===== src/rtl/smm_coo_tx_if.sv =====
// smm_coo_tx_if: bus bundle for the dense-to-COO encoder.
//   Dense input side : in_valid_size, in_size, in_valid, in_ready, in_val
//   Size toward SMM  : out_valid_size, out_size
//   Triplet output   : out_valid, out_ready, out_row, out_col, out_val, out_last
//   Status           : nnz_cnt, done
// modport master is the encoder itself; modport slave is the surrounding
// environment (dense source plus triplet sink).
interface smm_coo_tx_if;
  logic        in_valid_size;
  logic        in_size;
  logic        in_valid;
  logic        in_ready;
  logic [3:0]  in_val;
  logic        out_valid_size;
  logic        out_size;
  logic        out_valid;
  logic        out_ready;
  logic [4:0]  out_row;
  logic [4:0]  out_col;
  logic [3:0]  out_val;
  logic        out_last;
  logic [10:0] nnz_cnt;
  logic        done;

  modport master (
    input  in_valid_size, in_size, in_valid, in_val, out_ready,
    output in_ready, out_valid_size, out_size, out_valid, out_row, out_col,
           out_val, out_last, nnz_cnt, done
  );

  modport slave (
    output in_valid_size, in_size, in_valid, in_val, out_ready,
    input  in_ready, out_valid_size, out_size, out_valid, out_row, out_col,
           out_val, out_last, nnz_cnt, done
  );
endinterface


===== src/rtl/smm_coo_tx.sv =====
// smm_coo_tx: dense-to-sparse (COO) stream encoder for the SMM operand ports.
// Accepts a frame size, then a 16x16 or 32x32 dense matrix in raster order (one
// 4-bit element per handshake), and emits each nonzero as a (row, col, val)
// triplet through an elastic FIFO, flagging the final triplet with out_last.
// Ports:
//   clk  - rising-edge clock
//   rst  - synchronous active-high reset
//   bus  - smm_coo_tx_if.master (dense input, size pulse, triplet output, status)
// Parameters:
//   FIFO_DEPTH - output FIFO entries, power of two, >= 2
// Build option:
//   SMM_COO_TX_TRANSPOSE_EN - when defined, out_row carries the column index and
//   out_col the row index (operand B fed transposed); emission order unchanged.
module smm_coo_tx #(
  parameter int unsigned FIFO_DEPTH = 4
) (
  input logic          clk,
  input logic          rst,
  smm_coo_tx_if.master bus
);

  localparam int unsigned PtrW = $clog2(FIFO_DEPTH);
  localparam int unsigned CntW = PtrW + 1;

  localparam logic [2:0] StIdle  = 3'd0;
  localparam logic [2:0] StSize  = 3'd1;
  localparam logic [2:0] StScan  = 3'd2;
  localparam logic [2:0] StFlush = 3'd3;
  localparam logic [2:0] StDrain = 3'd4;
  localparam logic [2:0] StDone  = 3'd5;

  logic [2:0]      state_q, state_d;
  logic            size_q;
  logic [4:0]      row_q, col_q;
  logic            hold_valid_q;
  logic [4:0]      hold_row_q, hold_col_q;
  logic [3:0]      hold_val_q;
  // FIFO entry: {row[4:0], col[4:0], val[3:0], last}
  logic [14:0]     mem_q [FIFO_DEPTH];
  logic [PtrW-1:0] wr_ptr_q, rd_ptr_q;
  logic [CntW-1:0] count_q;
  logic [10:0]     nnz_q;

  logic [4:0]  max_idx;
  logic        fifo_full, fifo_empty;
  logic        accept, nonzero, last_elem;
  logic        push, pop;
  logic [14:0] push_data;
  logic [14:0] head;

  assign max_idx    = size_q ? 5'd31 : 5'd15;
  assign fifo_full  = (count_q == CntW'(FIFO_DEPTH));
  assign fifo_empty = (count_q == '0);
  assign accept     = (state_q == StScan) && !fifo_full && bus.in_valid;
  assign nonzero    = (bus.in_val != 4'd0);
  assign last_elem  = (row_q == max_idx) && (col_q == max_idx);
  assign pop        = !fifo_empty && bus.out_ready;

  always_comb begin
    state_d   = state_q;
    push      = 1'b0;
    push_data = {hold_row_q, hold_col_q, hold_val_q, 1'b0};
    case (state_q)
      StIdle:  if (bus.in_valid_size) state_d = StSize;
      StSize:  state_d = StScan;
      StScan: begin
        // A new nonzero displaces the held one, which is known not to be last.
        if (accept && nonzero && hold_valid_q) push = 1'b1;
        if (accept && last_elem) state_d = StFlush;
      end
      StFlush: begin
        if (!hold_valid_q) begin
          state_d = StDrain;
        end else if (!fifo_full) begin
          push         = 1'b1;
          push_data[0] = 1'b1;
          state_d      = StDrain;
        end
      end
      StDrain: if (fifo_empty) state_d = StDone;
      StDone:  state_d = StIdle;
      default: state_d = StIdle;
    endcase
  end

  always_ff @(posedge clk) begin
    if (rst) begin
      state_q      <= StIdle;
      size_q       <= 1'b0;
      row_q        <= '0;
      col_q        <= '0;
      hold_valid_q <= 1'b0;
      hold_row_q   <= '0;
      hold_col_q   <= '0;
      hold_val_q   <= '0;
      wr_ptr_q     <= '0;
      rd_ptr_q     <= '0;
      count_q      <= '0;
      nnz_q        <= '0;
    end else begin
      state_q <= state_d;
      if (state_q == StIdle && bus.in_valid_size) begin
        size_q       <= bus.in_size;
        row_q        <= '0;
        col_q        <= '0;
        hold_valid_q <= 1'b0;
        nnz_q        <= '0;
      end
      if (accept) begin
        if (col_q == max_idx) begin
          col_q <= '0;
          row_q <= row_q + 5'd1;
        end else begin
          col_q <= col_q + 5'd1;
        end
        if (nonzero) begin
          hold_valid_q <= 1'b1;
          hold_row_q   <= row_q;
          hold_col_q   <= col_q;
          hold_val_q   <= bus.in_val;
        end
      end
      if (state_q == StFlush && push) hold_valid_q <= 1'b0;
      if (push) wr_ptr_q <= wr_ptr_q + PtrW'(1);
      if (pop) begin
        rd_ptr_q <= rd_ptr_q + PtrW'(1);
        nnz_q    <= nnz_q + 11'd1;
      end
      count_q <= count_q + CntW'(push) - CntW'(pop);
    end
  end

  // Storage needs no reset: entries are only read while count_q is nonzero.
  always_ff @(posedge clk) begin
    if (push) mem_q[wr_ptr_q] <= push_data;
  end

  assign head = mem_q[rd_ptr_q];

  assign bus.in_ready       = (state_q == StScan) && !fifo_full;
  assign bus.out_valid_size = (state_q == StSize);
  assign bus.out_size       = (state_q == StSize) ? size_q : 1'b0;
  assign bus.out_valid      = !fifo_empty;
`ifdef SMM_COO_TX_TRANSPOSE_EN
  assign bus.out_row        = fifo_empty ? 5'd0 : head[9:5];
  assign bus.out_col        = fifo_empty ? 5'd0 : head[14:10];
`else
  assign bus.out_row        = fifo_empty ? 5'd0 : head[14:10];
  assign bus.out_col        = fifo_empty ? 5'd0 : head[9:5];
`endif
  assign bus.out_val        = fifo_empty ? 4'd0 : head[4:1];
  assign bus.out_last       = fifo_empty ? 1'b0 : head[0];
  assign bus.nnz_cnt        = nnz_q;
  assign bus.done           = (state_q == StDone);

endmodule


===== src/flat_wrapper.sv =====
// flat-port wrapper written by rule: the top's interface ports become plain ports
module smm_coo_tx_flat 
#(
  parameter int unsigned FIFO_DEPTH = 4
)
  (clk, rst, bus_in_valid_size, bus_in_size, bus_in_valid, bus_in_val, bus_out_ready, bus_in_ready, bus_out_valid_size, bus_out_size, bus_out_valid, bus_out_row, bus_out_col, bus_out_val, bus_out_last, bus_nnz_cnt, bus_done);
  smm_coo_tx_if bus_i ();
  input logic clk;
  input logic rst;
  input wire logic [$bits(bus_i.in_valid_size)-1:0] bus_in_valid_size;
  input wire logic [$bits(bus_i.in_size)-1:0] bus_in_size;
  input wire logic [$bits(bus_i.in_valid)-1:0] bus_in_valid;
  input wire logic [$bits(bus_i.in_val)-1:0] bus_in_val;
  input wire logic [$bits(bus_i.out_ready)-1:0] bus_out_ready;
  output wire logic [$bits(bus_i.in_ready)-1:0] bus_in_ready;
  output wire logic [$bits(bus_i.out_valid_size)-1:0] bus_out_valid_size;
  output wire logic [$bits(bus_i.out_size)-1:0] bus_out_size;
  output wire logic [$bits(bus_i.out_valid)-1:0] bus_out_valid;
  output wire logic [$bits(bus_i.out_row)-1:0] bus_out_row;
  output wire logic [$bits(bus_i.out_col)-1:0] bus_out_col;
  output wire logic [$bits(bus_i.out_val)-1:0] bus_out_val;
  output wire logic [$bits(bus_i.out_last)-1:0] bus_out_last;
  output wire logic [$bits(bus_i.nnz_cnt)-1:0] bus_nnz_cnt;
  output wire logic [$bits(bus_i.done)-1:0] bus_done;
  assign bus_i.in_valid_size = bus_in_valid_size;
  assign bus_i.in_size = bus_in_size;
  assign bus_i.in_valid = bus_in_valid;
  assign bus_i.in_val = bus_in_val;
  assign bus_i.out_ready = bus_out_ready;
  assign bus_in_ready = bus_i.in_ready;
  assign bus_out_valid_size = bus_i.out_valid_size;
  assign bus_out_size = bus_i.out_size;
  assign bus_out_valid = bus_i.out_valid;
  assign bus_out_row = bus_i.out_row;
  assign bus_out_col = bus_i.out_col;
  assign bus_out_val = bus_i.out_val;
  assign bus_out_last = bus_i.out_last;
  assign bus_nnz_cnt = bus_i.nnz_cnt;
  assign bus_done = bus_i.done;
  smm_coo_tx #(.FIFO_DEPTH(FIFO_DEPTH)) u_core (.clk(clk), .rst(rst), .bus(bus_i));
endmodule

===== config.mk =====
export PLATFORM = asap7
export DESIGN_NAME = smm_coo_tx_flat
export DESIGN_NICKNAME = d
export VERILOG_FILES = /design/src/rtl/smm_coo_tx_if.sv /design/src/rtl/smm_coo_tx.sv /design/src/flat_wrapper.sv
export SDC_FILE = /design/constraint.sdc
export NUM_CORES = 1
export LEC_CHECK = 0
export ABC_CLOCK_PERIOD_IN_PS = 300
export BUFFER_PORTS_ARGS = -buffer_cell BUFx2_ASAP7_75t_R
export CAP_MARGIN = 20
export CORE_AREA = 1 1 16.4 16.6
export CORNER = TC
export DETAILED_ROUTE_END_ITERATION = 8
export DIE_AREA = 0 0 17.4 17.6
export PLACE_DENSITY_LB_ADDON = 0.1
export SETUP_SLACK_MARGIN = 20.0
export SLEW_MARGIN = 30
export SYNTH_ARGS = -nofsm -noshare
export SYNTH_HDL_FRONTEND = slang
export SYNTH_SLANG_ARGS = --single-unit

===== constraint.sdc =====
# times in ps, capacitances in fF
create_clock -name clk -period 300 [get_ports clk]
set_input_delay 30 -clock clk [delete_from_list [all_inputs] [get_ports clk]]
set_output_delay 30 -clock clk [all_outputs]
set_load 1 [all_outputs]

==> impl_metrics.yaml, run 1 <==
placement:
  gp_congestion: 0.518
  dp_cells: 768
  post_dp_cell_area_sq_um: 84.7
  port_buffers: 40
  dp_hpwl_microns: 1070
clock_tree:
  clock_sinks: 109
  ctsRootBufferMaster: "BUFx4"
  cts_max_level: 3
  cts_tree: "done"
  clkSlewWorstSetupHoldPaths_ps: 31
  cts_made_buffers: 9
  clk_latency_ps: 68
  ctsLongestPathBuffers: 2
routing:
  wl_m2_microns: 775
  drt-wirelength-per-cell_microns: 2.10
  first_pass_iters: 3
  wl_m4_microns: 83
  via_count: 5417
  routed_wl_microns: 1680
  vias_per_cell: 6.76
  drc: 0
  ant_nets: 0
  drt_iter0_markers: 70
  wl_m3_microns: 789
floorplan:
  rows: 57
  dieArea_sq_um: 306
  die_w_microns: 17.4
  placeableCoreArea_sq_um: 236
  die_h_microns: 17.6
  pin_count: 41
  initial_core_util: 0.326
critical_path:
  required_ps: 270
  cpLargestDelayFamily: "flip-flops"
  startpoint_type: "register"
  critPathMaxStageDelay_ps: 66
  crit_fanout: 60
  end_kind: "primary output"
  cp.arrival_ps: 273
  crit_type: "register to primary output"
  crit_slowest_cell: "DFFHQNx2"
  crit_chain: "BUFx16f -> NAND2x1 -> OA211x2 -> OA21x2 -> BUFx2"
  critical_path_buf_inv_count: 2
synthesis:
  synth_area_sq_um: 76.8
  ys_seq_elements: 109
  synth_cell_types: 27
  syn_nets: 620
  synth_fa_ha_area_frac: 0.00266
  synth_compound_area_frac: 0.250
  synthSimpleGateAreaFrac: 0.250
  postSynthAreaPerCell_sq_um: 0.126
  ys_seq_area_frac: 0.414
  netlist_instances: 609
  synthXorXnorAreaFrac: 0.0104
  synth_comb_area_leader: "compound AO/OA/AOI/OAI gates"
  yosysWarnings: 1
power_and_ir_drop:
  clock_power_share: 0.196
  p_int_mw: 0.942
  p_leak_nw: 93.0
  p_comb_frac: 0.397
  p_sw_mw: 0.419
  power_density_nw_per_um2: 15100
  seqPwrFrac: 0.407
  netSwitchingFraction: 0.308
  peakVddDrop_v: 0.00341
run_status:
  violations: "setup timing"
  status: "finished, violations left"
cells_and_area:
  fin_util: 0.381
  syn2layout_area_growth_pct: 16.9
  antenna_cells: 0
  seqCellArea_sq_um: 31.8
  multi_input_comb_area_sq_um: 40.6
  final_cell_count_no_fill: 801
  fin_nets: 693
  final_area_sq_um: 89.8
  fill_cells: 1167
  drive_gt1_frac: 0.425
global_route:
  grtUsagem4: 0.0153
  grt.busiest_layer: "M2"
  grt_pass1_vias: 5026
  use_m2: 0.153
  track_usage: 0.0640
  grt_pass1_wl_microns: 2490
  gr-total-overflow: 0
  grt_max_degree: 61
  m3_usage: 0.125
timing:
  setup_slack_ps: -2.91
  setup_viol_count_final: 7
  timing.final.crit_share: 1.01
  rsz0062_at_grt: "true"
  clock_skew_ps: 4.91
  final-hold-violation-count: 0
  post-route-min-period_ps: 303
  fmax_mhz: 3300
  worst_slew_pin_slew_ps: 85.1
  timing.hold.ws_ps: 4.36
  slew_viol_final: 0
  slew_headroom: 0.734
min_path:
  hp-class: "input pin to register"
flow_run:
  maxCapViolations: 0
## flip-flops by register name (all words and copies together), names as in the netlist, named ones only
name and flops:
u_core.size_q 1, u_core.hold_valid_q 1, u_core.count_q 3, u_core.row_q 5
u_core.wr_ptr_q 2, u_core.hold_val_q 4, u_core.col_q 5, u_core.bus.nnz_cnt 11
u_core.state_q 3, u_core.hold_row_q 5, u_core.mem_q 60, u_core.hold_col_q 5
u_core.rd_ptr_q 2
## placed cells by master (no fill, tap or decap), types with 5 or more instances in the layout
master,count
BUFx3,35
BUFx4f,7
INVx1,68
OA211x2,52
AND3x1,14
OA21x2,56
OR2x2,8
AND2x2,39
BUFx6f,9
OR3x1,22
OR5x1,5
AO21x1,22
BUFx2,46
OR4x1,6
BUFx4,9
NAND2x1,82
AOI21x1,35
OAI21x1,9
NOR2x1,15
DFFHQNx1,108
## worst reg2reg max path, stage delays in order, from the launching register on
cell and delay (ps):
DFFHQNx1 66, AND3x4 35, INVx4 8, AND3x4 25, AO21x1 27, NAND2x1 21, FAx1 22, XOR2x2 38
XNOR2x2 34, AND2x2 19
## per-layer routing
metal	up-vias	part of all wire
M7	-	0
M6	0	0
M5	0	0.018
M4	29	0.049
M3	203	0.47
M2	2990	0.46
M1	2195	-
## power by group through the flow
stage | clock network [mW] | logic (mW) | registers [mW]
6_report | 0.267 | 0.541 | 0.553
5_1_grt | 0.286 | 0.571 | 0.557
4_1_cts | 0.273 | 0.532 | 0.554
3_5_place_dp | 0 | 0.518 | 0.573
3_3_place_gp | 0 | 0.517 | 0.573
2_1_floorplan | 0 | 0.378 | 0.572
## Yosys cell counts
cell	instances	area share
XNOR2x2	2	0.0042
AO21x1	22	0.025
BUFx2	34	0.032
OR4x2	2	0.0030
INVx2	1	0.00076
DFFHQNx1	109	0.41
NOR2x1	16	0.018
NAND2x2	1	0.0019
FAx1	1	0.0027
OA21x2	56	0.074
OR3x1	23	0.026
OR4x1	6	0.0080
OA211x2	52	0.079
AND5x1	4	0.0061
OAI21x1	9	0.014
AOI211x1	1	0.0023
XOR2x2	3	0.0063
NAND2x1	84	0.096
AO32x1	2	0.0030
AND3x1	18	0.020
INVx1	70	0.040
NAND3x1	2	0.0042
AND4x1	3	0.0040
OR5x1	5	0.0076
AOI21x1	35	0.053
OR2x2	9	0.010
AND2x2	39	0.044
## area by class of cell
type,instances,area share
multi-input combinational,395,0.452
sequential,109,0.354
timing repair buffer,96,0.0985
tap,114,0.0370
inverter,71,0.0354
clock buffer,15,0.0221
clock inverter,1,0.000811
## cells by family (layout without fill, tap and decap cells)
logic type / Yosys count / after routing
and+or+nand+nor: 212 / 212
AOI/OAI and AO/OA: 177 / 177
DFF: 109 / 109
buffers and inverters: 105 / 183
xor gates and xnor gates: 5 / 5
adders and majority gates: 1 / 1
## what timing repair did
| action | 4_1_cts | 5_1_grt |
|---|---|---|
| resized for setup | 8 | 31 |
| endpoints found under the hold margin | 5 | 0 |
| pin swaps | 3 | 4 |
| gates cloned | 0 | 8 |
| setup buffers | 2 | 2 |
| setup endpoints to repair | 18 | 77 |
| hold buffers | 5 | 0 |
## stage by stage
stage / setup slack, ps / setup TNS (ps) / power, mW
6_report: -2.91 / -9.68 / 1.36
5_1_grt: -10.4 / -99.7 / 1.41
4_1_cts: -1.17 / -2.30 / 1.36
3_5_place_dp: 4.71 / 0 / 1.09
3_3_place_gp: 7.86 / 0 / 1.09
2_1_floorplan: -5.21 / -5.21 / 0.950
## path summary, 6_finish.rpt
check                       from                  end  slack, ps  cells after the start
max                     register       bus_out_col[2]         -3                      5
min                          rst    u_core.state_q[0]          4                      4
max reg2reg    u_core.count_q[0]    u_core.count_q[2]          5                      9
min reg2reg  u_core.mem_q[1][14]  u_core.mem_q[1][14]         53                      1
Note: power is estimated with default switching activity, not from simulation.
==> run 2: changes to the inputs <==
- ABC_AREA: not set -> 1
- ABC_CLOCK_PERIOD_IN_PS: 300 -> 310
- CORE_AREA: 1 1 16.4 16.6 -> 1.2 1.2 16.8 17
- DIE_AREA: 0 0 17.4 17.6 -> 0 0 18 18.2
- clock period: 300 -> 310 ps (I/O delays scaled with it)
==> run 2 against run 1 <==
Net effect: the run now ends clean; first-iteration DRC count grew 5.7%; global-route usage rose by 0.074 points; critical endpoint is now u_core.mem_q[3][2]; synthesized cell count rose by 0.99%.
==> impl_metrics.yaml, run 2 <==
critical_path:
  rrSetupSlack_ps: 8
  crit_fanout: 7
  crit_chain: "NAND2x2 -> NOR2x2 -> BUFx6f -> NOR3x2 -> NAND3x2 -> BUFx3 -> AOI211x1 -> BUFx3 -> BUFx12f -> NAND2x2 -> OAI21x1"
  end_kind: "register"
  r2r-start: "u_core.count_q[1]"
  startpoint_type: "register"
  reg2reg_depth: 11
  critPathMaxStageDelay_ps: 67
  cpLargestDelayFamily: "buffers and inverters"
  crit_type: "register to register"
  cp.arrival_ps: 357
  reg2reg_to: "u_core.mem_q[3][2]"
  required_ps: 365
  critical_path_buf_inv_count: 4
  crit_slowest_cell: "DFFHQNx1"
cells_and_area:
  final_area_sq_um: 95.5
  largest_register_ffs: 60
  fin_util: 0.399
  syn2layout_area_growth_pct: 21.4
  top_register: "u_core.mem_q"
  fill_cells: 1195
  antenna_cells: 0
  drive_gt1_frac: 0.387
  final_cell_mix: "DFFHQNx1 (109), AO21x1 (75), OA21x2 (68), INVx1 (54), BUFx3 (47)"
  fin_nets: 706
  final_common_cell: "DFFHQNx1"
routing:
  via_count: 5471
  wl_m2_microns: 774
  vias_per_cell: 6.72
  routed_wl_microns: 1860
  drc: 0
  wl_m4_microns: 89
  drt_iter0_markers: 74
  first_pass_iters: 3
  ant_nets: 0
  drt-wirelength-per-cell_microns: 2.28
  wl_m3_microns: 964
timing:
  fmax_mhz: 3310
  setup_slack_ps: 8.15
  post-route-min-period_ps: 302
  clock_skew_ps: 6.01
  slew_viol_final: 0
  rsz0062_at_grt: "true"
  slew_headroom: 0.720
  worst_slew_pin_slew_ps: 89.6
  final-hold-violation-count: 0
  timing.final.crit_share: 0.974
  timing.hold.ws_ps: 6.58
  setup_viol_count_final: 0
synthesis:
  ys_seq_elements: 109
  synth_largest_area_cell: "DFFHQNx1"
  ys_seq_area_frac: 0.404
  yosysWarnings: 1
  synth_most_common_cell: "DFFHQNx1"
  netlist.area_leader.share: 0.404
  postSynthAreaPerCell_sq_um: 0.128
  syn_nets: 626
  async_flop_share: 0
  synthFlopType: "DFFHQNx1"
  synth_area_leaders: "DFFHQNx1 (40%), OA21x2 (8.8%), AO21x1 (8.4%)"
  synthTopCellsByCount: "DFFHQNx1 (109), AO21x1 (76), OA21x2 (68)"
  synth_cell_types: 35
  synth_area_sq_um: 78.7
  netlist_instances: 615
floorplan:
  rows: 57
  pin_count: 41
  dieArea_sq_um: 328
  die_h_microns: 18.2
  initial_core_util: 0.329
  die_w_microns: 18
  placeableCoreArea_sq_um: 239
power_and_ir_drop:
  p_total_mw: 1.45
  seqPwrFrac: 0.373
  p_sw_mw: 0.501
  clock_power_share: 0.183
  peakVddDrop_v: 0.00430
  p_comb_frac: 0.444
  p_int_mw: 0.951
  power_density_nw_per_um2: 15200
  netSwitchingFraction: 0.345
  p_leak_nw: 97.6
placement:
  post-place-ws_ps: -0.258
  gp_congestion: 0.508
  post_dp_cell_area_sq_um: 84.5
  port_buffers: 40
  dp_hpwl_microns: 1120
global_route:
  grt_pass1_vias: 5202
  grt_pass1_wl_microns: 2670
  track_usage: 0.0647
  gr-total-overflow: 0
  grt_max_degree: 32
min_path:
  hp-class: "input pin to register"
  whs_path_depth: 3
  worstHoldStart: "rst"
  min_to: "u_core.state_q[0]"
clock_tree:
  ctsRootBufferMaster: "BUFx4"
  clkSlewWorstSetupHoldPaths_ps: 32
  clk_latency_ps: 70
  cts_tree: "done"
  clock_sinks: 109
  cts_made_buffers: 9
  ctsLongestPathBuffers: 2
  cts_max_level: 3
flow_run:
  maxCapViolations: 0
run_status:
  status: "finished clean"
## run 2: worst max-delay path by stage
| stage | start | end | cells past startpoint | slack [ps] |
|---|---|---|---|---|
| global placement | u_core.count_q[1] | u_core.mem_q[3][13] | 8 | 4 |
| detailed placement | u_core.count_q[1] | u_core.mem_q[3][12] | 8 | -0.3 |
| finish | u_core.count_q[1] | u_core.mem_q[3][2] | 11 | 8 |
| floorplan | u_core.state_q[1] | u_core.count_q[1] | 9 | -7 |
| global route | u_core.count_q[0] | u_core.mem_q[3][1] | 10 | -4 |
| CTS | register | bus_out_val[3] | 5 | 10 |
## run 2: logic make-up after synthesis
family | count (synthesis) | synth area share
AO/OA/AOI/OAI | 219 | 0.287
adder cells (fa/ha/maj) | 1 | 0.00259
AND/OR/NAND/NOR | 182 | 0.224
XOR/XNOR | 3 | 0.00611
buffers and inverters | 101 | 0.0763
flip-flops | 109 | 0.404
## run 2: timing repair
action,4_1_cts,5_1_grt
gates cloned,4,7
setup endpoints to repair,88,93
hold buffers,6,0
resized for setup,36,82
pin swaps,7,39
endpoints found under the hold margin,7,0
setup buffers,11,12
## run 2: cell type report
type | count | area [sq um] | share of cell area
Clock buffer | 13 | 1.75 | 0.0183
Clock inverter | 3 | 0.962 | 0.0101
Inverter | 64 | 3.06 | 0.0321
Multi-Input combinational cell | 405 | 43.4 | 0.454
Sequential cell | 109 | 31.8 | 0.333
Tap cell | 114 | 3.32 | 0.0348
Timing Repair Buffer | 103 | 10.9 | 0.114
Timing Repair inverter | 3 | 0.321 | 0.00336
## run 2: metrics by stage
stage          TNS [ps]  cells
6_report              0    814
5_1_grt           -52.5    814
4_1_cts               0    795
3_5_place_dp     -0.258    758
3_3_place_gp          0    758
2_1_floorplan     -15.6    615
## run 2: metal layers
layer	part of all wire	vias to the layer above	global-route usage
M1	-	2210	-
M2	0.42	3077	0.141
M3	0.52	155	0.140
M4	0.048	29	0.0196
M5	0.016	0	0.0122
M6	0	0	0
M7	0	-	0
## run 2: worst register-to-register path, stage delays in order (launching register included)
cell and delay (ps):
DFFHQNx1 67, NAND2x2 29, NOR2x2 18, BUFx6f 21, NOR3x2 18, NAND3x2 16, BUFx3 24, AOI211x1 22
BUFx3 30, BUFx12f 24, NAND2x2 11, OAI21x1 8
## run 2: power by group through the flow
stage | clock network, mW | registers (mW) | logic [mW]
final | 0.265 | 0.542 | 0.645
after floorplan | 0 | 0.562 | 0.408
after CTS | 0.270 | 0.542 | 0.605
after global placement | 0 | 0.563 | 0.533
after detailed placement | 0 | 0.564 | 0.538
after global routing | 0.282 | 0.546 | 0.681
